This design was run with a modified .lib file in place of the original IHP SG13G2 PDK's. Gate delays, capacitances and power were changed (see the excerpt below), so these are not the results of the original IHP SG13G2. The PDK's .lef, .gds and wire RC files are unchanged.

[src/rtl/upd_phy_to_llr_unpacker.sv]
// rtl/upd_phy_to_llr_unpacker.sv - unpacks FWFT IQ/noise FIFO words into RE-pair beats for the LLR stage
//
// Pulls packed IQ words (RE_PER_WORD complex REs) and packed noise words
// (NOISE_PER_WORD samples) from two first-word-fall-through FIFOs and emits
// one RE pair plus its noise sample per beat under valid/ready handshaking.
//
// Ports:
//   i_core_clk, i_rx_rstn          clock, asynchronous active-low reset
//   i_start, i_abort               frame start (IDLE only), synchronous abort
//   i_re_total                     REs in frame (bit0 ignored)
//   i_user_iq_noise_rate           REs per noise sample (bit0 ignored, min 2)
//   i_iq_fifo_*, o_iq_fifo_rd_en   IQ FIFO (RE k at [2kS+:2S], I low, Q high)
//   i_noise_fifo_*, o_noise_fifo_rd_en  noise FIFO (sample j at [jN+:N])
//   i_ready, o_data_strobe         output handshake
//   o_re0/1_data_i/q, o_noise_data RE pair and matching noise sample
//   o_last, o_busy, o_done         frame end, activity, completion pulse

module upd_phy_to_llr_unpacker #(
  parameter int SAMPLE_W       = 16,
  parameter int RE_PER_WORD    = 4,
  parameter int NOISE_W        = 16,
  parameter int NOISE_PER_WORD = 8,
  parameter int CNT_W          = 16
) (
  input  logic                                 i_core_clk,
  input  logic                                 i_rx_rstn,
  input  logic                                 i_start,
  input  logic                                 i_abort,
  input  logic [CNT_W-1:0]                     i_re_total,
  input  logic [CNT_W-1:0]                     i_user_iq_noise_rate,
  input  logic                                 i_iq_fifo_empty,
  input  logic [2*SAMPLE_W*RE_PER_WORD-1:0]    i_iq_fifo_data,
  output logic                                 o_iq_fifo_rd_en,
  input  logic                                 i_noise_fifo_empty,
  input  logic [NOISE_W*NOISE_PER_WORD-1:0]    i_noise_fifo_data,
  output logic                                 o_noise_fifo_rd_en,
  input  logic                                 i_ready,
  output logic                                 o_data_strobe,
  output logic [SAMPLE_W-1:0]                  o_re0_data_i,
  output logic [SAMPLE_W-1:0]                  o_re0_data_q,
  output logic [SAMPLE_W-1:0]                  o_re1_data_i,
  output logic [SAMPLE_W-1:0]                  o_re1_data_q,
  output logic [NOISE_W-1:0]                   o_noise_data,
  output logic                                 o_last,
  output logic                                 o_busy,
  output logic                                 o_done
);

  localparam int BEATS_PER_WORD = RE_PER_WORD / 2;
  localparam int BI_W = (BEATS_PER_WORD > 1) ? $clog2(BEATS_PER_WORD) : 1;
  localparam int NI_W = (NOISE_PER_WORD > 1) ? $clog2(NOISE_PER_WORD) : 1;
  localparam logic [BI_W-1:0] BI_LAST = BI_W'(BEATS_PER_WORD - 1);
  localparam logic [NI_W-1:0] NI_LAST = NI_W'(NOISE_PER_WORD - 1);

  typedef enum logic [1:0] {S_IDLE, S_RUN, S_DRAIN, S_DONE} state_t;

  state_t           state_q;
  logic [CNT_W-1:0] total_q, rate_q, re_cnt_q, re_in_noise_q;
  logic [BI_W-1:0]  beat_idx_q;
  logic [NI_W-1:0]  noise_idx_q;

  logic [CNT_W-1:0] total_m, rate_m, rate_in;
  logic [CNT_W-1:0] re_in_noise_d;
  logic [BI_W-1:0]  beat_idx_d;
  logic [NI_W-1:0]  noise_idx_d;
  logic             beat, last_beat, noise_wrap;
  logic [4*SAMPLE_W-1:0] iq_pair;
  logic [NOISE_W-1:0]    noise_sel;

  assign total_m = i_re_total & ~CNT_W'(1);
  assign rate_m  = i_user_iq_noise_rate & ~CNT_W'(1);
  assign rate_in = (rate_m < CNT_W'(2)) ? CNT_W'(2) : rate_m;

  assign beat = (state_q == S_RUN) && !i_abort && !i_iq_fifo_empty &&
                !i_noise_fifo_empty && (!o_data_strobe || i_ready);
  assign last_beat = (re_cnt_q + CNT_W'(2)) == total_q;

  // One extra bit so a rate near the CNT_W ceiling cannot wrap the compare.
  assign noise_wrap = ({1'b0, re_in_noise_q} + (CNT_W+1)'(2)) >= {1'b0, rate_q};

  // Last beat pops both FIFOs so leftovers of a partial word never leak into the next frame.
  assign o_iq_fifo_rd_en    = beat && ((beat_idx_q == BI_LAST) || last_beat);
  assign o_noise_fifo_rd_en = beat && ((noise_wrap && (noise_idx_q == NI_LAST)) || last_beat);

  assign beat_idx_d    = (beat_idx_q == BI_LAST) ? '0 : beat_idx_q + BI_W'(1);
  assign re_in_noise_d = noise_wrap ? '0 : re_in_noise_q + CNT_W'(2);
  assign noise_idx_d   = !noise_wrap ? noise_idx_q :
                         (noise_idx_q == NI_LAST) ? '0 : noise_idx_q + NI_W'(1);
  assign o_busy        = (state_q != S_IDLE);

  always_comb begin
    iq_pair   = '0;
    noise_sel = '0;
    for (int b = 0; b < BEATS_PER_WORD; b++) begin
      if (beat_idx_q == BI_W'(b)) iq_pair = i_iq_fifo_data[b*4*SAMPLE_W +: 4*SAMPLE_W];
    end
    for (int j = 0; j < NOISE_PER_WORD; j++) begin
      if (noise_idx_q == NI_W'(j)) noise_sel = i_noise_fifo_data[j*NOISE_W +: NOISE_W];
    end
  end

  always_ff @(posedge i_core_clk or negedge i_rx_rstn) begin
    if (!i_rx_rstn) begin
      state_q       <= S_IDLE;
      total_q       <= '0;
      rate_q        <= '0;
      re_cnt_q      <= '0;
      re_in_noise_q <= '0;
      beat_idx_q    <= '0;
      noise_idx_q   <= '0;
      o_data_strobe <= 1'b0;
      o_re0_data_i  <= '0;
      o_re0_data_q  <= '0;
      o_re1_data_i  <= '0;
      o_re1_data_q  <= '0;
      o_noise_data  <= '0;
      o_last        <= 1'b0;
      o_done        <= 1'b0;
    end else begin
      o_done <= 1'b0;
      if (i_abort) begin
        state_q       <= S_IDLE;
        o_data_strobe <= 1'b0;
        o_last        <= 1'b0;
        re_cnt_q      <= '0;
        re_in_noise_q <= '0;
        beat_idx_q    <= '0;
        noise_idx_q   <= '0;
      end else begin
        if (beat) begin
          o_data_strobe <= 1'b1;
          o_re0_data_i  <= iq_pair[0*SAMPLE_W +: SAMPLE_W];
          o_re0_data_q  <= iq_pair[1*SAMPLE_W +: SAMPLE_W];
          o_re1_data_i  <= iq_pair[2*SAMPLE_W +: SAMPLE_W];
          o_re1_data_q  <= iq_pair[3*SAMPLE_W +: SAMPLE_W];
          o_noise_data  <= noise_sel;
          o_last        <= last_beat;
          re_cnt_q      <= re_cnt_q + CNT_W'(2);
          beat_idx_q    <= beat_idx_d;
          re_in_noise_q <= re_in_noise_d;
          noise_idx_q   <= noise_idx_d;
        end else if (o_data_strobe && i_ready) begin
          o_data_strobe <= 1'b0;
        end

        case (state_q)
          S_IDLE: begin
            if (i_start) begin
              total_q       <= total_m;
              rate_q        <= rate_in;
              re_cnt_q      <= '0;
              re_in_noise_q <= '0;
              beat_idx_q    <= '0;
              noise_idx_q   <= '0;
              state_q       <= (total_m == '0) ? S_DONE : S_RUN;
            end
          end
          S_RUN:   if (beat && last_beat) state_q <= S_DRAIN;
          S_DRAIN: if (o_data_strobe && i_ready) state_q <= S_DONE;
          S_DONE: begin
            state_q <= S_IDLE;
            o_done  <= 1'b1;
          end
          default: state_q <= S_IDLE;
        endcase
      end
    end
  end

endmodule

[config.mk]
export PLATFORM = ihp-sg13g2
export DESIGN_NAME = upd_phy_to_llr_unpacker
export DESIGN_NICKNAME = d
export VERILOG_FILES = /design/src/rtl/upd_phy_to_llr_unpacker.sv
export SDC_FILE = /design/constraint.sdc
export NUM_CORES = 1
export LEC_CHECK = 0
export ABC_CLOCK_PERIOD_IN_PS = 3050
export BUFFER_PORTS_ARGS = -buffer_cell sg13g2_buf_2
export CAP_MARGIN = 20
export CORE_MARGIN = 25
export CORE_UTILIZATION = 47
export CTS_CLUSTER_DIAMETER = 80
export DETAILED_ROUTE_END_ITERATION = 8
export LIB_FILES = /design/modified/sg13g2_stdcell_typ_1p20V_25C.lib
export PLACE_DENSITY = 0.8
export SETUP_SLACK_MARGIN = 0.5
export SLEW_MARGIN = 15
export SYNTH_ARGS = -nofsm -noshare
export SYNTH_HDL_FRONTEND = slang
export SYNTH_SLANG_ARGS = --single-unit
export TNS_END_PERCENT = 20
[constraint.sdc]
create_clock -name i_core_clk -period 3.05 [get_ports i_core_clk]
set_input_delay 0.61 -clock i_core_clk [delete_from_list [all_inputs] [get_ports i_core_clk]]
set_output_delay 0.61 -clock i_core_clk [all_outputs]
set_load 0.05 [all_outputs]
[ihp-sg13g2_excerpts/config.mk]
# Excerpt of ihp-sg13g2/config.mk
# A value set with ?= is a default, which the design's own settings replace.
export DONT_USE_CELLS += \
sg13g2_lgcp_1 \
sg13g2_sighold \
sg13g2_slgcp_1 \
sg13g2_dfrbp_2
export CORE_MARGIN ?= 17.5
export PLACE_DENSITY ?= 0.65
export MIN_ROUTING_LAYER    ?= Metal2
export MAX_ROUTING_LAYER    ?= Metal5
[ihp-sg13g2_excerpts/tech.lef]
# Excerpt of ihp-sg13g2/lef/sg13g2_tech.lef
LAYER Metal1
  TYPE ROUTING ;
  DIRECTION HORIZONTAL ;
  PITCH 0.42 ;
  WIDTH 0.16 ;
END Metal1
LAYER Metal2
  TYPE ROUTING ;
  DIRECTION VERTICAL ;
  PITCH 0.48 ;
  WIDTH 0.20 ;
END Metal2
LAYER Metal3
  TYPE ROUTING ;
  DIRECTION HORIZONTAL ;
  PITCH 0.42 ;
  WIDTH 0.20 ;
END Metal3
LAYER Metal4
  TYPE ROUTING ;
  DIRECTION VERTICAL ;
  PITCH 0.48 ;
  WIDTH 0.20 ;
END Metal4
LAYER Metal5
  TYPE ROUTING ;
  DIRECTION HORIZONTAL ;
  PITCH 0.42 ;
  WIDTH 0.20 ;
END Metal5
# Excerpt of ihp-sg13g2/lef/sg13g2_stdcell.lef
SITE CoreSite
  CLASS CORE ;
  SIZE 0.48 BY 3.78 ;
END CoreSite
[ihp-sg13g2_excerpts/setRC.tcl]
# Excerpt of ihp-sg13g2/setRC.tcl
# kohm/um and pF/um, for estimates until the routed wires are extracted.
set_layer_rc -layer Metal2 -resistance 2.53519E-03 -capacitance 1.69121E-04
set_layer_rc -layer Metal3 -resistance 1.54329E-03 -capacitance 1.82832E-04
set_layer_rc -layer Metal4 -resistance 6.31424E-04 -capacitance 1.66454E-04
set_layer_rc -layer Metal5 -resistance 6.84051E-04 -capacitance 8.57431E-05
set_wire_rc -signal -resistance 2.07259E-03 -capacitance 1.73072E-04
set_wire_rc -clock -resistance 2.48603E-03 -capacitance 1.44812E-04
[ihp-sg13g2_excerpts/modified/cells.lib]
/* Modified .lib (not the original IHP SG13G2 values) */
/* An excerpt, not the whole library; the values are the modified ones that the flow read. It holds,
   for a selection of cell families, the type with the most instances after synthesis of run 1. Some
   cells of the worst setup path after layout of run 1 are included. Delay tables are given for some
   arcs of that path, cut to the rows and columns near its slews and loads. Of an arc's conditions,
   only those that set its delay on the path are kept. The other tables are samples, cut to their
   first index points. Other cells, attributes and tables are omitted. */
/* /design/modified/sg13g2_stdcell_typ_1p20V_25C.lib (modified) */
library (sg13g2_stdcell_typ_1p20V_25C) {
  delay_model : table_lookup;
  capacitive_load_unit (1,pf);
  leakage_power_unit : "1pW";
  time_unit : "1ns";
  voltage_unit : "1V";
  nom_voltage : 1.2;
  power_lut_template (POWER_7x7ds1) {
    variable_1 : input_transition_time;
    variable_2 : total_output_net_capacitance;
  }
  lu_table_template (TIMING_DELAY_7x7ds1) {
    variable_1 : input_net_transition;
    variable_2 : total_output_net_capacitance;
  }
  power_lut_template (passive_POWER_7x1ds1) {
    variable_1 : input_transition_time;
  }
  cell (sg13g2_a21oi_1) {
    area : 9.072;
    cell_leakage_power : 41.2117;
    pin (Y) {
      direction : "output";
      function : "!((A1*A2)+B1)";
      timing () {
        related_pin : "A1";
        timing_sense : negative_unate;
        timing_type : combinational;
        cell_rise (TIMING_DELAY_7x7ds1) {
          index_1 ("0.0186, 0.0966");
          index_2 ("0.001, 0.0234");
          values ( \
            "0.0492557, 0.187638", \
            "0.0762802, 0.22172" \
          );
        }
      }
    }
    pin (A1) {
      direction : "input";
      capacitance : 0.00367698;
    }
    pin (A2) {
      direction : "input";
      capacitance : 0.00372038;
    }
    pin (B1) {
      direction : "input";
      capacitance : 0.00351151;
    }
  }
  cell (sg13g2_and2_1) {
    area : 9.072;
    cell_leakage_power : 56.4201;
    pin (X) {
      direction : "output";
      function : "(A*B)";
      timing () {
        related_pin : "B";
        timing_sense : positive_unate;
        timing_type : combinational;
        cell_fall (TIMING_DELAY_7x7ds1) {
          index_1 ("0.0186, 0.0966, 0.174");
          index_2 ("0.001, 0.0234");
          values ( \
            "0.0663604, 0.127402", \
            "0.105155, 0.167418", \
            "0.130531, 0.19425" \
          );
        }
      }
    }
    pin (A) {
      direction : "input";
      capacitance : 0.00221203;
    }
    pin (B) {
      direction : "input";
      capacitance : 0.00220642;
    }
  }
  cell (sg13g2_buf_1) {
    area : 7.2576;
    cell_leakage_power : 43.0236;
    pin (X) {
      direction : "output";
      function : "A";
    }
    pin (A) {
      direction : "input";
      capacitance : 0.00221812;
    }
  }
  cell (sg13g2_buf_2) {
    area : 9.072;
    pin (X) {
      direction : "output";
      function : "A";
      timing () {
        related_pin : "A";
        timing_sense : positive_unate;
        timing_type : combinational;
        cell_fall (TIMING_DELAY_7x7ds1) {
          index_1 ("0.0966, 0.174");
          index_2 ("0.001, 0.0468");
          values ( \
            "0.114848, 0.188976", \
            "0.142995, 0.21937" \
          );
        }
      }
    }
    pin (A) {
      direction : "input";
      capacitance : 0.00256687;
    }
  }
  cell (sg13g2_dfrbpq_1) {
    area : 48.9888;
    cell_leakage_power : 255.258;
    pin (Q) {
      direction : "output";
      function : "IQ";
    }
    pin (CLK) {
      direction : "input";
      capacitance : 0.00324053;
      internal_power () {
        rise_power (passive_POWER_7x1ds1) {
          index_1 ("0.0186, 0.0966, 0.174");
          values ( \
            "0.0148027, 0.0142851, 0.0143204" \
          );
        }
      }
    }
    pin (D) {
      direction : "input";
      capacitance : 0.00166096;
    }
    pin (RESET_B) {
      direction : "input";
      capacitance : 0.00595139;
    }
    ff (IQ,IQN) {
      clear : "RESET_B'";
      clocked_on : "CLK";
      next_state : "D";
    }
  }
  cell (sg13g2_dfrbpq_2) {
    area : 50.8032;
    pin (Q) {
      direction : "output";
      function : "IQ";
      timing () {
        related_pin : "CLK";
        timing_sense : non_unate;
        timing_type : rising_edge;
        cell_rise (TIMING_DELAY_7x7ds1) {
          index_1 ("0.0186, 0.0966");
          index_2 ("0.001, 0.0468, 0.078");
          values ( \
            "0.127284, 0.181826, 0.214931", \
            "0.155821, 0.210357, 0.243436" \
          );
        }
      }
    }
    pin (CLK) {
      direction : "input";
      capacitance : 0.0032515;
    }
    pin (D) {
      direction : "input";
      capacitance : 0.00166524;
    }
    pin (RESET_B) {
      direction : "input";
      capacitance : 0.00600294;
    }
    ff (IQ,IQN) {
      clear : "RESET_B'";
      clocked_on : "CLK";
      next_state : "D";
    }
  }
  cell (sg13g2_inv_1) {
    area : 5.4432;
    cell_leakage_power : 44.7323;
    pin (Y) {
      direction : "output";
      function : "!(A)";
      timing () {
        related_pin : "A";
        timing_sense : negative_unate;
        timing_type : combinational;
        cell_rise (TIMING_DELAY_7x7ds1) {
          index_1 ("0.0186, 0.0966, 0.174");
          index_2 ("0.001, 0.0234, 0.039");
          values ( \
            "0.0168631, 0.0696155, 0.105072", \
            "0.0326634, 0.104451, 0.14132", \
            "0.0405566, 0.132045, 0.173214" \
          );
        }
      }
    }
    pin (A) {
      direction : "input";
      capacitance : 0.00326889;
    }
  }
  cell (sg13g2_mux2_1) {
    area : 18.144;
    cell_leakage_power : 152.73;
    pin (X) {
      direction : "output";
      function : "(!S*A0)+(S*A1)";
      timing () {
        related_pin : "A0";
        timing_sense : positive_unate;
        timing_type : combinational;
        cell_rise (TIMING_DELAY_7x7ds1) {
          index_1 ("0.0186, 0.0966");
          index_2 ("0.001, 0.0234, 0.039");
          values ( \
            "0.0567666, 0.107509, 0.139404", \
            "0.0822841, 0.133266, 0.16523" \
          );
        }
      }
      internal_power () {
        related_pin : "S";
        rise_power (POWER_7x7ds1) {
          index_1 ("0.0186, 0.0966");
          index_2 ("0.001, 0.0234");
          values ( \
            "0.00807833, 0.00841706", \
            "0.00799703, 0.00831859" \
          );
        }
      }
    }
    pin (A0) {
      direction : "input";
      capacitance : 0.00230786;
    }
    pin (A1) {
      direction : "input";
      capacitance : 0.00239423;
    }
    pin (S) {
      direction : "input";
      capacitance : 0.00419176;
    }
  }
  cell (sg13g2_nand2_1) {
    area : 7.2576;
    cell_leakage_power : 38.9979;
    pin (Y) {
      direction : "output";
      function : "!(A*B)";
    }
    pin (A) {
      direction : "input";
      capacitance : 0.00297251;
    }
    pin (B) {
      direction : "input";
      capacitance : 0.00306746;
    }
  }
  cell (sg13g2_nand3_1) {
    area : 9.072;
    pin (Y) {
      direction : "output";
      function : "!(A*B*C)";
      timing () {
        related_pin : "A";
        timing_sense : negative_unate;
        timing_type : combinational;
        cell_fall (TIMING_DELAY_7x7ds1) {
          index_1 ("0.0966, 0.174, 0.3294");
          index_2 ("0.001, 0.0234");
          values ( \
            "0.0597017, 0.18669", \
            "0.0736446, 0.217003", \
            "0.0930056, 0.267638" \
          );
        }
      }
    }
    pin (A) {
      direction : "input";
      capacitance : 0.00296616;
    }
    pin (B) {
      direction : "input";
      capacitance : 0.00309977;
    }
    pin (C) {
      direction : "input";
      capacitance : 0.00306855;
    }
  }
  cell (sg13g2_nor2b_1) {
    area : 9.072;
    cell_leakage_power : 62.5238;
    pin (Y) {
      direction : "output";
      function : "!(A+!B_N)";
    }
    pin (A) {
      direction : "input";
      capacitance : 0.003362;
    }
    pin (B_N) {
      direction : "input";
      capacitance : 0.00260582;
    }
  }
  cell (sg13g2_nor4_2) {
    area : 21.7728;
    pin (Y) {
      direction : "output";
      function : "!(A+B+C+D)";
      timing () {
        related_pin : "C";
        timing_sense : negative_unate;
        timing_type : combinational;
        cell_rise (TIMING_DELAY_7x7ds1) {
          index_1 ("0.0186, 0.0966");
          index_2 ("0.001, 0.0468");
          values ( \
            "0.101553, 0.406822", \
            "0.127833, 0.435818" \
          );
        }
      }
    }
    pin (A) {
      direction : "input";
      capacitance : 0.00662271;
    }
    pin (B) {
      direction : "input";
      capacitance : 0.00657473;
    }
    pin (C) {
      direction : "input";
      capacitance : 0.00652287;
    }
    pin (D) {
      direction : "input";
      capacitance : 0.00636407;
    }
  }
  cell (sg13g2_o21ai_1) {
    area : 9.072;
    cell_leakage_power : 55.7216;
    pin (Y) {
      direction : "output";
      function : "!((A1+A2)*B1)";
      timing () {
        related_pin : "B1";
        timing_sense : negative_unate;
        timing_type : combinational;
        when : "(!A1 * A2)";
        cell_rise (TIMING_DELAY_7x7ds1) {
          index_1 ("0.0186, 0.0966");
          index_2 ("0.001, 0.0234");
          values ( \
            "0.0290945, 0.115288", \
            "0.0554911, 0.163454" \
          );
        }
      }
      internal_power () {
        related_pin : "B1";
        rise_power (POWER_7x7ds1) {
          index_1 ("0.0186, 0.0966, 0.174");
          index_2 ("0.001, 0.0234, 0.039");
          values ( \
            "0.0017434, 0.00227209, 0.00226424", \
            "0.00158552, 0.00202911, 0.00206923", \
            "0.00173816, 0.0018802, 0.00202057" \
          );
        }
      }
    }
    pin (A1) {
      direction : "input";
      capacitance : 0.00330412;
    }
    pin (A2) {
      direction : "input";
      capacitance : 0.00327379;
    }
    pin (B1) {
      direction : "input";
      capacitance : 0.00314544;
    }
  }
  cell (sg13g2_or4_1) {
    area : 14.5152;
    cell_leakage_power : 54.608;
    pin (X) {
      direction : "output";
      function : "(A+B+C+D)";
      timing () {
        related_pin : "B";
        timing_sense : positive_unate;
        timing_type : combinational;
        cell_fall (TIMING_DELAY_7x7ds1) {
          index_1 ("0.0186, 0.0966");
          index_2 ("0.001, 0.0234");
          values ( \
            "0.184951, 0.273623", \
            "0.212008, 0.30084" \
          );
        }
      }
    }
    pin (A) {
      direction : "input";
      capacitance : 0.00217379;
    }
    pin (B) {
      direction : "input";
      capacitance : 0.00209761;
    }
    pin (C) {
      direction : "input";
      capacitance : 0.00207009;
    }
    pin (D) {
      direction : "input";
      capacitance : 0.00200112;
    }
  }
  cell (sg13g2_xor2_1) {
    area : 14.5152;
    cell_leakage_power : 142.309;
    pin (X) {
      direction : "output";
      function : "(A^B)";
      timing () {
        related_pin : "A";
        timing_sense : non_unate;
        timing_type : combinational;
        cell_rise (TIMING_DELAY_7x7ds1) {
          index_1 ("0.0186, 0.0966, 0.174");
          index_2 ("0.001, 0.0234, 0.039");
          values ( \
            "0.071646, 0.232614, 0.34286", \
            "0.106554, 0.272996, 0.383601", \
            "0.127917, 0.306989, 0.41852" \
          );
        }
      }
    }
    pin (A) {
      direction : "input";
      capacitance : 0.00499838;
    }
    pin (B) {
      direction : "input";
      capacitance : 0.00446798;
    }
  }
}
The following results are with the modified .lib, not the original.
## Word level (Yosys, flattened, before mapping)

Index checks and enable logic that the tools add are counted.

- Add/subtract/negate cells: 5
- Magnitude comparators: 2
- Eq/ne operators: 14
- Multiplexer cells: 43
- Bitwise logic cells: 1
- Reduce and logical (&&, ||, !) cells: 25

Operator list:

| cell | number |
|---|---|
| $mux 16 | 18 |
| $mux 64 | 1 |
| $add 16x2->16 const B | 2 |
| $mux 3 | 6 |
| $add 16x2->17 const B | 1 |
| $ge 17x16->1 | 1 |
| $eq 16x16->1 | 1 |
| $logic_not 16->1 | 1 |
| $lt 16x2->1 const B | 1 |
| $eq 3x3->1 const B | 4 |
| $mux 1 | 12 |
| $mux 2 | 5 |
| $logic_and 1x1->1 | 9 |
| $pmux 2 s4 | 1 |
| $eq 3x2->1 const B | 2 |
| $ne 3x3->1 const B | 2 |
| $reduce_and 3->1 | 2 |
| $eq 2x2->1 const B | 2 |
| $logic_not 1->1 | 4 |
| $reduce_bool 2->1 | 2 |
| $add 3x1->3 const B | 1 |
| $eq 3x1->1 const B | 1 |
| $logic_not 3->1 | 1 |
| $logic_or 1x1->1 | 3 |
| 7 further kinds | 7 |

- Register bits: 152
- Bits of input ports: 295
- Logic and storage cells: 105

## Longest topological paths before layout

Gate-level depths: netlist of run 1.

- Word-level depth: 9
- Gate-level depth with buffers: 13
- Mapped depth without buffers: 8

## Worst setup path before layout of run 1

OpenSTA, ideal clock, no wires.

- Path kind: input to output
- Start: in i_abort
- End: out o_iq_fifo_rd_en
- Arrival time: 1.760 ns
- Data required time: 2.440 ns
- Setup slack: 0.680 ns
- Stages: 6
- Cells stage by stage: buf_1 nor3_1 and3_1 buf_1 buf_1 a21o_1

- Longest elaborated chain between the ends: 6

RTL lines:

| element | line | RTL |
|---|---|---|
| from (decl) | 28 | `input logic i_abort,` |
| $logic_not 1->1 | 74 | `assign beat = (state_q == S_RUN) && !i_abort && !i_iq_fifo_empty &&` |
| $logic_and 1x1->1 (3 in a row) | 74 |  |
| $logic_and 1x1->1 | 75 | `!i_noise_fifo_empty && (!o_data_strobe \|\| i_ready);` |
| $logic_and 1x1->1 | 82 | `assign o_iq_fifo_rd_en = beat && ((beat_idx_q == BI_LAST) \|\| last_beat);` |
| to (decl) | 33 | `output logic o_iq_fifo_rd_en,` |

No other way between the ends.

## Worst setup path in the final report of run 1

- Start: reg re_in_noise_q[1]
- End: reg re_in_noise_q[15]

- Longest elaborated chain between the ends: 7
- Elaborated cells between the ends (all ways): 8

RTL lines:

| element | line | RTL |
|---|---|---|
| from (decl) | 58 | `logic [CNT_W-1:0] total_q, rate_q, re_cnt_q, re_in_noise_q;` |
| from (signal assigned) | 140 | `re_in_noise_q <= re_in_noise_d;` |
| $add 16x2->17 | 79 | `assign noise_wrap = ({1'b0, re_in_noise_q} + (CNT_W+1)'(2)) >= {1'b0, rate_q};` |
| $ge 17x16->1 | 79 |  |
| $mux 16 (*) | 86 | `assign re_in_noise_d = noise_wrap ? '0 : re_in_noise_q + CNT_W'(2);` |
| $mux 16 (*) | 130 | `if (beat) begin` |
| $mux 16 | 148 | `if (i_start) begin` |
| $mux 16 (*) | 146 | `case (state_q)` |
| $mux 16 (*) | 121 | `if (i_abort) begin` |

Mark *: on every way between the ends. The rest lies on a longest branch, timed or not.
A chain may end at the register's enable or synchronous reset.

## The excerpt's cells in the synthesized netlist of run 1

Instances and area:

| cell | number | area of all instances (um^2) |
|---|---|---|
| dfrbpq_1 | 149 | 7,299.3 |
| o21ai_1 | 136 | 1,233.8 |
| nand2_1 | 111 | 805.6 |
| a21oi_1 | 99 | 898.1 |
| nor2b_1 | 82 | 743.9 |
| buf_1 | 72 | 522.5 |
| mux2_1 | 51 | 925.3 |
| nand3_1 | 31 | 281.2 |
| inv_1 | 25 | 136.1 |
| xor2_1 | 21 | 304.8 |
| and2_1 | 19 | 172.4 |
| nor4_2 | 4 | 87.1 |
| or4_1 | 4 | 58.1 |
| buf_2 | 4 | 36.3 |
| other types (21) | 239 | 3,237.9 |
| total | 1,047 | 16,742.5 |

## Worst setup path after layout of run 1, arc by arc

Extracted parasitics: loads include the wires, and delays are computed at the effective capacitance, not at the whole load.

- Path kind: register to register
- Launch clock arrival: 0.4394 ns

Arc by arc:

| cell | arc | edge in and out | input wire delay (ns) | input slew (ns) | load capacitance (pF) | cell delay (ns) | output arrival (ns) |
|---|---|---|---|---|---|---|---|
| dfrbpq_2 | CLK->Q | rise->rise | 0.0000 | 0.0325 | 0.0120 | 0.1454 | 0.5848 |
| nand4_1 | D->Y | rise->fall | 0.0001 | 0.0290 | 0.0082 | 0.1232 | 0.7082 |
| buf_2 | A->X | fall->fall | 0.0001 | 0.1058 | 0.0177 | 0.1452 | 0.8534 |
| nor4_2 | C->Y | fall->rise | 0.0004 | 0.0486 | 0.0094 | 0.1676 | 1.0215 |
| buf_1 | A->X | rise->rise | 0.0001 | 0.1560 | 0.0034 | 0.1251 | 1.1467 |
| buf_1 | A->X | rise->rise | 0.0000 | 0.0345 | 0.0079 | 0.0906 | 1.2373 |
| buf_1 | A->X | rise->rise | 0.0001 | 0.0488 | 0.0104 | 0.1065 | 1.3440 |
| buf_1 | A->X | rise->rise | 0.0002 | 0.0607 | 0.0046 | 0.0923 | 1.4365 |
| buf_1 | A->X | rise->rise | 0.0000 | 0.0350 | 0.0080 | 0.0910 | 1.5275 |
| buf_1 | A->X | rise->rise | 0.0001 | 0.0490 | 0.0079 | 0.0979 | 1.6255 |
| buf_1 | A->X | rise->rise | 0.0001 | 0.0492 | 0.0073 | 0.0960 | 1.7216 |
| buf_1 | A->X | rise->rise | 0.0001 | 0.0466 | 0.0038 | 0.0826 | 1.8044 |
| [6 not listed] | - | - | - | - | - | - | - |
| buf_2 | A->X | rise->rise | 0.0001 | 0.0338 | 0.0105 | 0.0919 | 2.4252 |
| buf_8 | A->X | rise->rise | 0.0002 | 0.0386 | 0.0122 | 0.0826 | 2.5079 |
| buf_8 | A->X | rise->rise | 0.0002 | 0.0242 | 0.0097 | 0.0732 | 2.5813 |
| buf_8 | A->X | rise->rise | 0.0001 | 0.0221 | 0.0146 | 0.0742 | 2.6555 |
| buf_8 | A->X | rise->rise | 0.0004 | 0.0246 | 0.0144 | 0.0755 | 2.7314 |
| buf_8 | A->X | rise->rise | 0.0004 | 0.0246 | 0.0128 | 0.0748 | 2.8065 |
| buf_8 | A->X | rise->rise | 0.0002 | 0.0238 | 0.0150 | 0.0753 | 2.8820 |
| nand2_2 | B->Y | rise->fall | 0.0003 | 0.0248 | 0.0192 | 0.0647 | 2.9469 |
| or4_1 | B->X | fall->fall | 0.0003 | 0.0683 | 0.0105 | 0.2397 | 3.1870 |
| and2_1 | B->X | fall->fall | 0.0001 | 0.0657 | 0.0059 | 0.1033 | 3.2904 |
| o21ai_1 | B1->Y | fall->rise | 0.0001 | 0.0320 | 0.0036 | 0.0439 | 3.3343 |
| nand3_1 | A->Y | rise->fall | 0.0000 | 0.1031 | 0.0030 | 0.0724 | 3.4067 |

- Arrival time: 3.4067 ns
- Data required time: 3.3953 ns
- Setup slack: -0.0114 ns

The following results are with the modified .lib, not the original.
==> results_tabular.tex, run 1 <==
\begin{tabular}{lr}
\hline
Metric & Value \\
\hline
\multicolumn{2}{l}{\textbf{Route}} \\
Number of nets with antenna violations after detailed routing & 0 \\
Wire length per cell after detailed routing & 31.9 um \\
Number of detailed-route iterations in the first pass & 4 \\
Detailed Route WL & 50.4 mm \\
Total via count after detailed routing & 9653 \\
Number of DRC violations after detailed routing & 0 \\
Detailed Route Iter0 Violations & 719 \\
Via-per-instance ratio & 6.11 \\
\multicolumn{2}{l}{\textbf{Power}} \\
Power density normalized to cell area & 370 nW/um2 \\
Leakage power total & 0.459 uW \\
Peak supply drop & 7.47 mV \\
\multicolumn{2}{l}{\textbf{Floorplan}} \\
N\_taps & 0 \\
Area of the die & 57000 um2 \\
Count of boundary I/O pins & 381 \\
FP Rows & 49 \\
Y dimension of the die & 239 um \\
Starting density of the core & 48.0\% \\
Core box area & 34900 um2 \\
Die W & 239 um \\
\multicolumn{2}{l}{\textbf{Placement}} \\
Routability cong. & 0.643 \\
Total of buffers placed on input and output ports & 378 \\
Number of instances in the placed design & 1446 \\
Worst-case setup slack after placement & 289 ps \\
HPWL reported at the end of detailed placement & 40.4 mm \\
\multicolumn{2}{l}{\textbf{Logic synthesis}} \\
Yosys top cell by area & dfrbpq\_1 \\
Synthesis-stage register bit count & 149 \\
Synthesized area divided by synthesized cell count & 16.0 um2 \\
Largest cells by area after synthesis & dfrbpq\_1 (44\%), o21ai\_1 (7.4\%), mux2\_1 (5.5\%) \\
Share of the synthesized area in the top cell type & 43.6\% \\
Part of the Yosys area used for sequential elements & 43.6\% \\
Total of warnings raised by yosys & 1 \\
Distinct cell type count of the synthesized netlist & 35 \\
Post-synthesis cell count & 1047 \\
Most used flip-flop cell after synthesis & dfrbpq\_1 \\
Number of nets in the synthesized netlist & 1342 \\
Cell area after technology mapping & 16700 um2 \\
\multicolumn{2}{l}{\textbf{Critical path}} \\
Family with the most delay on the worst path & buffers and inverters \\
Most used cell along the critical path & buf\_1 \\
CP max stage delay & 240 ps \\
Crit path DAT & 3410 ps \\
Required time of the worst setup path & 3400 ps \\
Buffering stage count on the worst path with inverters included & 22 \\
Biggest fanout along the worst timing path & 3 \\
Element type at the critical path start & flip-flop \\
Nature of the critical path endpoint & flip-flop \\
Library cell contributing the largest single delay on the critical path & or4\_1 \\
Path type of the worst setup path & flip-flop to flip-flop \\
\multicolumn{2}{l}{\textbf{Layout}} \\
Layout area overhead & 33.7\% \\
Number of antenna cells inserted & 0 \\
Share of the core filled with cells & 64.2\% \\
Layout cell share with drive strength beyond 1 & 30.7\% \\
Area of all sequential standard cells & 7320 um2 \\
Area occupied by multi-input gates & 8310 um2 \\
Filler Cell Count & 1757 \\
Post-layout instance count excluding filler cells & 1581 \\
Final Net Count & 1867 \\
\multicolumn{2}{l}{\textbf{STA}} \\
Final Max Tran Viols & 0 \\
F\_max & 327 MHz \\
Portion of the clock cycle consumed by the worst path in the final layout & 100\% \\
Pins over their fanout limit & 1 \\
Final Critical Period & 3060 ps \\
Worst setup skew after layout & 13.8 ps \\
Setup violations, final & 1 \\
Setup repair after global routing missed its margin & yes \\
Final Hold Fails & 0 \\
Slew of the pin with the lowest slew margin & 453 ps \\
Setup WS post-layout & -11.4 ps \\
Slew Limit Headroom & 81.9\% \\
\multicolumn{2}{l}{\textbf{GRT}} \\
Residual overflow from global routing & 0 \\
Global-route track usage on Metal4 & 0.315\% \\
Via count of the first global-routing pass & 9710 \\
Most heavily used metal layer in global routing & Metal2 \\
Largest net degree at the start of global routing & 17 \\
All-layer global routing usage & 11.1\% \\
Number of antenna violations at the first check in global routing & 0 \\
Metal3 Use GR & 18.9\% \\
Global-route wire length before repair & 72.2 mm \\
Metal2 track demand over resource in global routing & 25.9\% \\
\multicolumn{2}{l}{\textbf{Hold path}} \\
Worst hold path class & flip-flop to flip-flop \\
\multicolumn{2}{l}{\textbf{Clock tree}} \\
Clock tree buffer depth & 3 \\
H-tree level count & 5 \\
Number of hold-repair buffers added at the cts stage & 0 \\
TritonCTS Buffers & 49 \\
Clock Sink Count & 149 \\
Clk root buf & buf\_8 \\
TritonCTS clock tree & built \\
Worst-skew pair later-pin latency & 450 ps \\
Clock transition at the registers of the reported paths & 30 ps \\
\multicolumn{2}{l}{\textbf{Status}} \\
Failing checks & fanout limit, setup timing \\
Status & finished, violations left \\
\multicolumn{2}{l}{\textbf{Job}} \\
Reported max-cap violation count & 0 \\
\hline
\end{tabular}
[path summary, 6_finish.rpt]
check,depth (start not counted),startpoint,endpoint,slack [ps]
min reg2reg,2,o_noise_data[0],o_noise_data[0],230
max reg2reg,29,re_in_noise_q[1],re_in_noise_q[15],-10
min in group asynchronous,2,i_rx_rstn,re_cnt_q[12],570
max in group asynchronous,4,i_rx_rstn,o_re0_data_i[13],1810
min,2,o_noise_data[0],o_noise_data[0],230
max,29,re_in_noise_q[1],re_in_noise_q[15],-10
[final cells by class]
| class | instances | area share, % |
|---|---|---|
| clock buffers | 49 | 6.72 |
| clock inverters | 11 | 0.267 |
| inverters | 25 | 0.616 |
| multi-input cells | 776 | 37.1 |
| flip-flops and latches | 149 | 32.7 |
| repair buffers | 571 | 22.6 |
[metal layers]
layer   part of all wire (%)  vias to the layer above  wire [um]
Metal5                0.0099                        -          5
Metal4                   4.2                        2       2130
Metal3                    46                      336      23400
Metal2                    49                     4456      24800
Metal1                     -                     4859          -
[cell usage in the layout (no fill, tap or decap), drive strengths merged, types with 11 or more instances in the layout]
master and instances:
a21oi 99, a221oi 19, a22oi 20, and2 19, and3 15, buf 620, dfrbpq 149, inv 36
mux2 51, mux4 18, nand2 111, nand2b 11, nand3 31, nand4 11, nor2 62, nor2b 82
nor3 25, nor4 15, o21ai 136, xnor2 11, xor2 21
[Yosys cell counts, types with 13 or more instances]
cell      instances
a21oi_1          99
a221oi_1         19
a22oi_1          20
and2_1           19
and3_1           14
buf_1            72
buf_8            13
dfrbpq_1        149
inv_1            25
mux2_1           51
mux4_1           18
nand2_1         111
nand3_1          31
nor2_1           60
nor2b_1          82
nor3_1           22
o21ai_1         136
xor2_1           21
[power breakdown]
part | switching (uW) | internal (uW)
combinational | 995 | 507
sequential | 151 | 4220
clock | 727 | 1680
total | 1870 | 6400
[registers in the layout, indices dropped and copies added, names as in the netlist]
signal         count
beat_idx_q         1
noise_idx_q        3
o_data_strobe      1
o_done             1
o_last             1
o_noise_data      16
o_re0_data_i      16
o_re0_data_q      16
o_re1_data_i      16
o_re1_data_q      16
rate_q            15
re_cnt_q          15
re_in_noise_q     15
state_q            2
total_q           15
[worst register-to-register path: cells and delay by family (launching register included)]
family,cells,stage delay (ps)
flip-flops,1,150
AND/OR/NAND/NOR,6,760
buffers and inverters,22,2020
AO/OA/AOI/OAI,1,40
[repair_timing]
item / in CTS / in global routing
endpoints found under the hold margin: 0 / 0
setup buffers: 67 / 8
endpoints found under the setup margin: 10 / 13
gates cloned: 0 / 0
pin swaps: 24 / 17
gates resized for setup: 16 / 43
[cells by family (layout without fill, tap and decap cells)]
kind of cell,count (synthesis),count (layout),share of synthesized area [%]
simple gates,395,395,20.8
compound gates,280,280,16.1
flops,149,149,43.6
buf+inv,122,656,7.04
mux,69,69,9.62
xor+xnor,32,32,2.77
[stage by stage]
stage	cell area [um2]	total power (uW)	setup TNS, ps	hold WS (ps)
2_1_floorplan	16700	5260	0	221
3_3_place_gp	20000	5830	0	220
3_5_place_dp	20000	5860	0	224
4_1_cts	22100	8280	0	232
5_1_grt	22400	8510	-124	241
6_report	22400	8280	-11.4	230
(Power assumes the default switching activity.)
==> run 2: changes to the inputs <==
Settings changed: ABC_CLOCK_PERIOD_IN_PS 3050 to 3600.
Clock period 3.05 ns to 3.6 ns, I/O delays scaled along.
The following results are with the modified .lib, not the original.
==> run 2 against run 1 <==
  * The run ends with fanout limit unresolved
  * Via count fell by 2.8%
  * First-iteration DRC count fell by 20%
  * Sequential share of layout area rose by 0.88 points
  * Clock skew rose by 4.1 ps
  * Combinational power fell by 16%
  * Critical endpoint is now o_noise_fifo_rd_en
==> results_tabular.tex, run 2 (same netlist as run 1, synthesis figures left out) <==
\begin{tabular}{lr}
\hline
Metric & Value \\
\hline
\multicolumn{2}{l}{\textbf{STA}} \\
Setup violations, final & 0 \\
Portion of the clock cycle consumed by the worst path in the final layout & 82.6\% \\
Setup repair after global routing missed its margin & yes \\
Pins over their fanout limit & 1 \\
Worst setup skew after layout & 17.9 ps \\
Slew Limit Headroom & 82.8\% \\
Final Max Tran Viols & 0 \\
Slew of the pin with the lowest slew margin & 432 ps \\
Final Hold Fails & 0 \\
Final Critical Period & 2970 ps \\
F\_max & 336 MHz \\
Worst hold-check slack & 228 ps \\
Setup WS post-layout & 627 ps \\
Setup Total Neg Slack & 0 ps \\
\multicolumn{2}{l}{\textbf{Clock tree}} \\
Clock tree buffer depth & 3 \\
Worst-skew pair later-pin latency & 450 ps \\
TritonCTS Buffers & 49 \\
TritonCTS clock tree & built \\
Clock transition at the registers of the reported paths & 30 ps \\
Clk root buf & buf\_8 \\
H-tree level count & 5 \\
Clock Sink Count & 149 \\
Number of hold-repair buffers added at the cts stage & 0 \\
\multicolumn{2}{l}{\textbf{Hold path}} \\
Worst Hold End & o\_noise\_data[13] \\
Worst hold path class & flip-flop to flip-flop \\
Worst Hold Depth & 2 \\
HP Start & o\_noise\_data[13] \\
\multicolumn{2}{l}{\textbf{Critical path}} \\
Worst reg-to-reg setup slack & 1100 ps \\
Endpoint of the lowest-slack register-to-register path & re\_in\_noise\_q[5] \\
Family with the most delay on the worst path & simple AND/OR/NAND/NOR gates \\
Required time of the worst setup path & 2880 ps \\
Crit path DAT & 2250 ps \\
CP max stage delay & 280 ps \\
Nature of the critical path endpoint & primary output \\
Worst reg2reg path depth & 12 \\
Series of cell instances along the critical path & nand4\_1, nor3\_2, xnor2\_1, a221oi\_1, nand4\_1, a221oi\_1, nor3\_2, a21o\_1, buf\_4 \\
Buffering stage count on the worst path with inverters included & 1 \\
Element type at the critical path start & flip-flop \\
Biggest fanout along the worst timing path & 8 \\
Reg2reg start & re\_in\_noise\_q[9] \\
Path type of the worst setup path & flip-flop to primary output \\
Library cell contributing the largest single delay on the critical path & a221oi\_1 \\
\multicolumn{2}{l}{\textbf{Route}} \\
Number of nets with antenna violations after detailed routing & 0 \\
Total via count after detailed routing & 9387 \\
Number of DRC violations after detailed routing & 0 \\
Wire length per cell after detailed routing & 31.8 um \\
Routed Metal4 length & 1.77 mm \\
Detailed Route WL & 48.5 mm \\
Detailed Route Iter0 Violations & 578 \\
Via-per-instance ratio & 6.15 \\
Metal3 WL & 23.1 mm \\
Number of detailed-route iterations in the first pass & 5 \\
Post-route Metal2 wirelength & 23.7 mm \\
\multicolumn{2}{l}{\textbf{Placement}} \\
Worst-case setup slack after placement & 645 ps \\
HPWL reported at the end of detailed placement & 40.5 mm \\
Routability cong. & 0.640 \\
Total of buffers placed on input and output ports & 378 \\
Post-DP Area & 20000 um2 \\
\multicolumn{2}{l}{\textbf{GRT}} \\
Global-route wire length before repair & 70.0 mm \\
Residual overflow from global routing & 0 \\
All-layer global routing usage & 10.8\% \\
Via count of the first global-routing pass & 9305 \\
Largest net degree at the start of global routing & 17 \\
Number of antenna violations at the first check in global routing & 0 \\
\multicolumn{2}{l}{\textbf{Layout}} \\
Share of the core filled with cells & 62.4\% \\
Layout area overhead & 29.9\% \\
Number of antenna cells inserted & 0 \\
Highest-count cells in the layout ignoring fill and taps & buf\_2 (383), dfrbpq\_1 (148), o21ai\_1 (136) \\
Layout cell share with drive strength beyond 1 & 29.4\% \\
Final Net Count & 1813 \\
Final design instance area without fill & 21800 um2 \\
Most frequent standard cell in the layout excluding fill and tap cells & buf\_2 \\
\multicolumn{2}{l}{\textbf{Power}} \\
Leakage power total & 0.472 uW \\
Power density normalized to cell area & 322 nW/um2 \\
Peak supply drop & 5.73 mV \\
\multicolumn{2}{l}{\textbf{Floorplan}} \\
Area of the die & 57000 um2 \\
Core box area & 34900 um2 \\
Die W & 239 um \\
Count of boundary I/O pins & 381 \\
N\_taps & 0 \\
Y dimension of the die & 239 um \\
FP Rows & 49 \\
Starting density of the core & 48.0\% \\
\multicolumn{2}{l}{\textbf{Job}} \\
Reported max-cap violation count & 0 \\
\multicolumn{2}{l}{\textbf{Status}} \\
Status & finished, violations left \\
Failing checks & fanout limit \\
\hline
\end{tabular}
==> run 2: power by group <==
part / switching [uW] / internal, uW / total [uW]
clock: 619 / 1420 / 2040
sequential: 128 / 3570 / 3700
combinational: 835 / 421 / 1260
==> run 2: metal layers <==
metal / share of wire [%] / GRT usage [%] / up-vias
Metal1: - / - / 4758
Metal2: 49 / 25.2 / 4355
Metal3: 48 / 18.4 / 272
Metal4: 3.6 / 0.195 / 2
Metal5: 0.021 / 0 / -
==> run 2: how the worst max path moves through the flow <==
stage | start | end | slack, ps | cells after the start
6_report | re_in_noise_q[9] | o_noise_fifo_rd_en | 630 | 9
5_1_grt | re_in_noise_q[9] | o_noise_fifo_rd_en | 470 | 9
4_1_cts | re_in_noise_q[1] | o_noise_fifo_rd_en | 470 | 9
3_5_place_dp | i_abort | o_iq_fifo_rd_en | 640 | 8
3_3_place_gp | i_abort | o_iq_fifo_rd_en | 730 | 8
2_1_floorplan | i_abort | o_iq_fifo_rd_en | 1010 | 6
==> run 2: worst register-to-register path: cells and delay by family, from the launching register on <==
family                 cells  stage delay (ps)
flip-flops                 1              200
buffers and inverters      4              800
XOR/XNOR                   1              180
AND/OR/NAND/NOR            3              460
AO/OA/AOI/OAI              4              730
==> run 2: timing repair <==
action,in CTS,in global routing
setup buffers,7,15
resized for setup,0,9
endpoints found under the setup margin,2,2
pin swaps,7,15
==> run 2: stage by stage <==
step / power [uW] / std cells
floorplan: 4460 / 1047
global placement: 4940 / 1445
detailed placement: 4970 / 1445
CTS: 7010 / 1512
global route: 7210 / 1527
finish: 7000 / 1527
==> run 2: final cells by class <==
type                    count  area (um2)
repair buffers            517        4480
flip-flops and latches    149        7300
multi-input cells         776        8280
clock buffers              49        1500
fillers                  1814       13100
inverters                  25         136
clock inverters            11        59.9
==> run 3: changes to the inputs <==
Settings changed: ABC_CLOCK_PERIOD_IN_PS 3600 to 2730, PLACE_DENSITY 0.8 to 0.83.
Clock period 3.6 ns to 2.73 ns, I/O delays scaled along.
The following results are with the modified .lib, not the original.
==> run 3 against run 2 <==
  * The run ends with fanout limit, setup timing unresolved
  * First-iteration DRC count increased by 50%
  * Design area increased by 4.7%
  * Sequential share of layout area down 1.4 points
  * Count of clock-buffer cells in the layout unchanged
  * Core utilization rose by 3.0 points
  * Register-to-register slack got worse by 1700 ps
  * Non-clock buffer count rose by 85
  * Via count increased by 8.5%
  * Combinational power grew 37%
  * Largest cell class unchanged
  * Highest routed layer unchanged
==> results_tabular.tex, run 3 (same netlist as run 1, synthesis figures left out) <==
\begin{tabular}{lr}
\hline
Metric & Value \\
\hline
\multicolumn{2}{l}{\textbf{Power}} \\
Sequential fraction of design power & 52.5\% \\
Leakage power total & 0.451 uW \\
P\_sw & 2120 uW \\
Combinational fraction of design power & 18.6\% \\
Peak supply drop & 11.0 mV \\
Net switching fraction of the power & 22.7\% \\
Total internal power & 7190 uW \\
Clock Power Share & 29.0\% \\
Power density normalized to cell area & 409 nW/um2 \\
\multicolumn{2}{l}{\textbf{Layout}} \\
Layout cell share with drive strength beyond 1 & 31.2\% \\
Area of all sequential standard cells & 7320 um2 \\
Area occupied by multi-input gates & 8320 um2 \\
Most frequent standard cell in the layout excluding fill and tap cells & buf\_2 \\
Final design instance area without fill & 22800 um2 \\
Filler Cell Count & 1700 \\
Highest-count cells in the layout ignoring fill and taps & buf\_2 (397), buf\_1 (183), o21ai\_1 (136) \\
Final Net Count & 1898 \\
Number of antenna cells inserted & 0 \\
Layout area overhead & 36.1\% \\
\multicolumn{2}{l}{\textbf{Status}} \\
Failing checks & fanout limit, setup timing \\
Status & finished, violations left \\
\multicolumn{2}{l}{\textbf{Placement}} \\
Routability cong. & 0.645 \\
Post-DP Area & 20100 um2 \\
Total of buffers placed on input and output ports & 378 \\
HPWL reported at the end of detailed placement & 41.9 mm \\
Worst-case setup slack after placement & 187 ps \\
\multicolumn{2}{l}{\textbf{STA}} \\
Setup WS post-layout & -630 ps \\
Final Max Tran Viols & 0 \\
Pins over their fanout limit & 1 \\
Final Hold Fails & 0 \\
Setup repair after global routing missed its margin & yes \\
Slew Limit Headroom & 81.8\% \\
Final Critical Period & 3360 ps \\
Slew of the pin with the lowest slew margin & 457 ps \\
Worst setup skew after layout & 25.0 ps \\
Setup violations, final & 2 \\
Setup Total Neg Slack & -964 ps \\
Portion of the clock cycle consumed by the worst path in the final layout & 123\% \\
F\_max & 298 MHz \\
\multicolumn{2}{l}{\textbf{Floorplan}} \\
Count of boundary I/O pins & 381 \\
Die W & 239 um \\
Y dimension of the die & 239 um \\
Core box area & 34900 um2 \\
Area of the die & 57000 um2 \\
N\_taps & 0 \\
Starting density of the core & 48.0\% \\
FP Rows & 49 \\
\multicolumn{2}{l}{\textbf{Critical path}} \\
Path type of the worst setup path & flip-flop to flip-flop \\
Most used cell along the critical path & buf\_1 \\
Worst reg-to-reg setup slack & -630 ps \\
Nature of the critical path endpoint & flip-flop \\
Library cell contributing the largest single delay on the critical path & a221oi\_1 \\
Element type at the critical path start & flip-flop \\
Biggest fanout along the worst timing path & 4 \\
CP max stage delay & 320 ps \\
Required time of the worst setup path & 3100 ps \\
Crit path DAT & 3730 ps \\
\multicolumn{2}{l}{\textbf{Hold path}} \\
Worst hold path class & flip-flop to flip-flop \\
\multicolumn{2}{l}{\textbf{Clock tree}} \\
Clk root buf & buf\_8 \\
Clock transition at the registers of the reported paths & 30 ps \\
Clock tree buffer depth & 3 \\
Clock Sink Count & 149 \\
TritonCTS Buffers & 49 \\
TritonCTS clock tree & built \\
Number of hold-repair buffers added at the cts stage & 0 \\
H-tree level count & 5 \\
Worst-skew pair later-pin latency & 460 ps \\
\multicolumn{2}{l}{\textbf{Route}} \\
Number of detailed-route iterations in the first pass & 6 \\
Via-per-instance ratio & 6.32 \\
Detailed Route Iter0 Violations & 867 \\
Wire length per cell after detailed routing & 33.3 um \\
Number of DRC violations after detailed routing & 0 \\
Number of nets with antenna violations after detailed routing & 0 \\
Total via count after detailed routing & 10200 \\
Detailed Route WL & 53.7 mm \\
\multicolumn{2}{l}{\textbf{GRT}} \\
Global-route wire length before repair & 75.3 mm \\
Via count of the first global-routing pass & 9945 \\
Residual overflow from global routing & 0 \\
Number of antenna violations at the first check in global routing & 0 \\
Largest net degree at the start of global routing & 17 \\
All-layer global routing usage & 11.6\% \\
\multicolumn{2}{l}{\textbf{Job}} \\
Reported max-cap violation count & 0 \\
\hline
\end{tabular}
[run 3: per-stage QoR]
| stage | hold WS (ps) | std cells | util (%) | power [uW] |
|---|---|---|---|---|
| floorplan | 221 | 1047 | - | 5880 |
| global route | 215 | 1612 | 65.4 | 9560 |
| global placement | 220 | 1459 | 57.7 | 6500 |
| finish | 230 | 1612 | 65.4 | 9310 |
| detailed placement | 225 | 1459 | 57.7 | 6550 |
| CTS | 232 | 1582 | 63.7 | 9250 |
[run 3: repair_timing]
action / CTS / global route
setup endpoints to repair: 14 / 18
pin swaps: 25 / 22
resized for setup: 25 / 45
hold endpoints to repair: 0 / 0
setup buffers: 63 / 30
[run 3: routing by layer]
| layer | GRT usage (%) | wire length (um) |
|---|---|---|
| Metal2 | 28.4 | 26700 |
| Metal3 | 18.2 | 23000 |
| Metal4 | 1.07 | 4010 |
| Metal5 | 0 | 32 |
[run 3: final cells by class]
class,instances,area share (%)
Clock buffer,49,6.60
Clock inverter,11,0.263
Inverter,25,0.597
Multi-Input combinational cell,776,36.5
Sequential cell,149,32.1
Timing Repair Buffer,602,23.9
[run 3: worst paths after layout]
check                                  start           endpoint  depth (start not counted)
setup / recovery           re_in_noise_q[12]  re_in_noise_q[15]                         28
hold / removal              o_noise_data[13]   o_noise_data[13]                          2
max in group asynchronous          i_rx_rstn    o_re1_data_i[3]                          4
hold reg to reg             o_noise_data[13]   o_noise_data[13]                          2
min in group asynchronous          i_rx_rstn        total_q[15]                          1
setup reg to reg           re_in_noise_q[12]  re_in_noise_q[15]                         28
[run 3: critical path: cells and delay by family, from the launching register on]
kind | cells | cell delay (ps)
buffers and inverters | 20 | 1930
AO/OA/AOI/OAI | 3 | 590
AND/OR/NAND/NOR | 4 | 390
XOR/XNOR | 1 | 180
flip-flops | 1 | 160
[run 3: power groups by stage]
stage               Sequential [uW]  Clock [uW]  Combinational, uW
global route                   4920        2820               1830
detailed placement             4920           0               1630
finish                         4880        2700               1730
CTS                            4880        2700               1660
floorplan                      5420           0                464
global placement               4900           0               1600
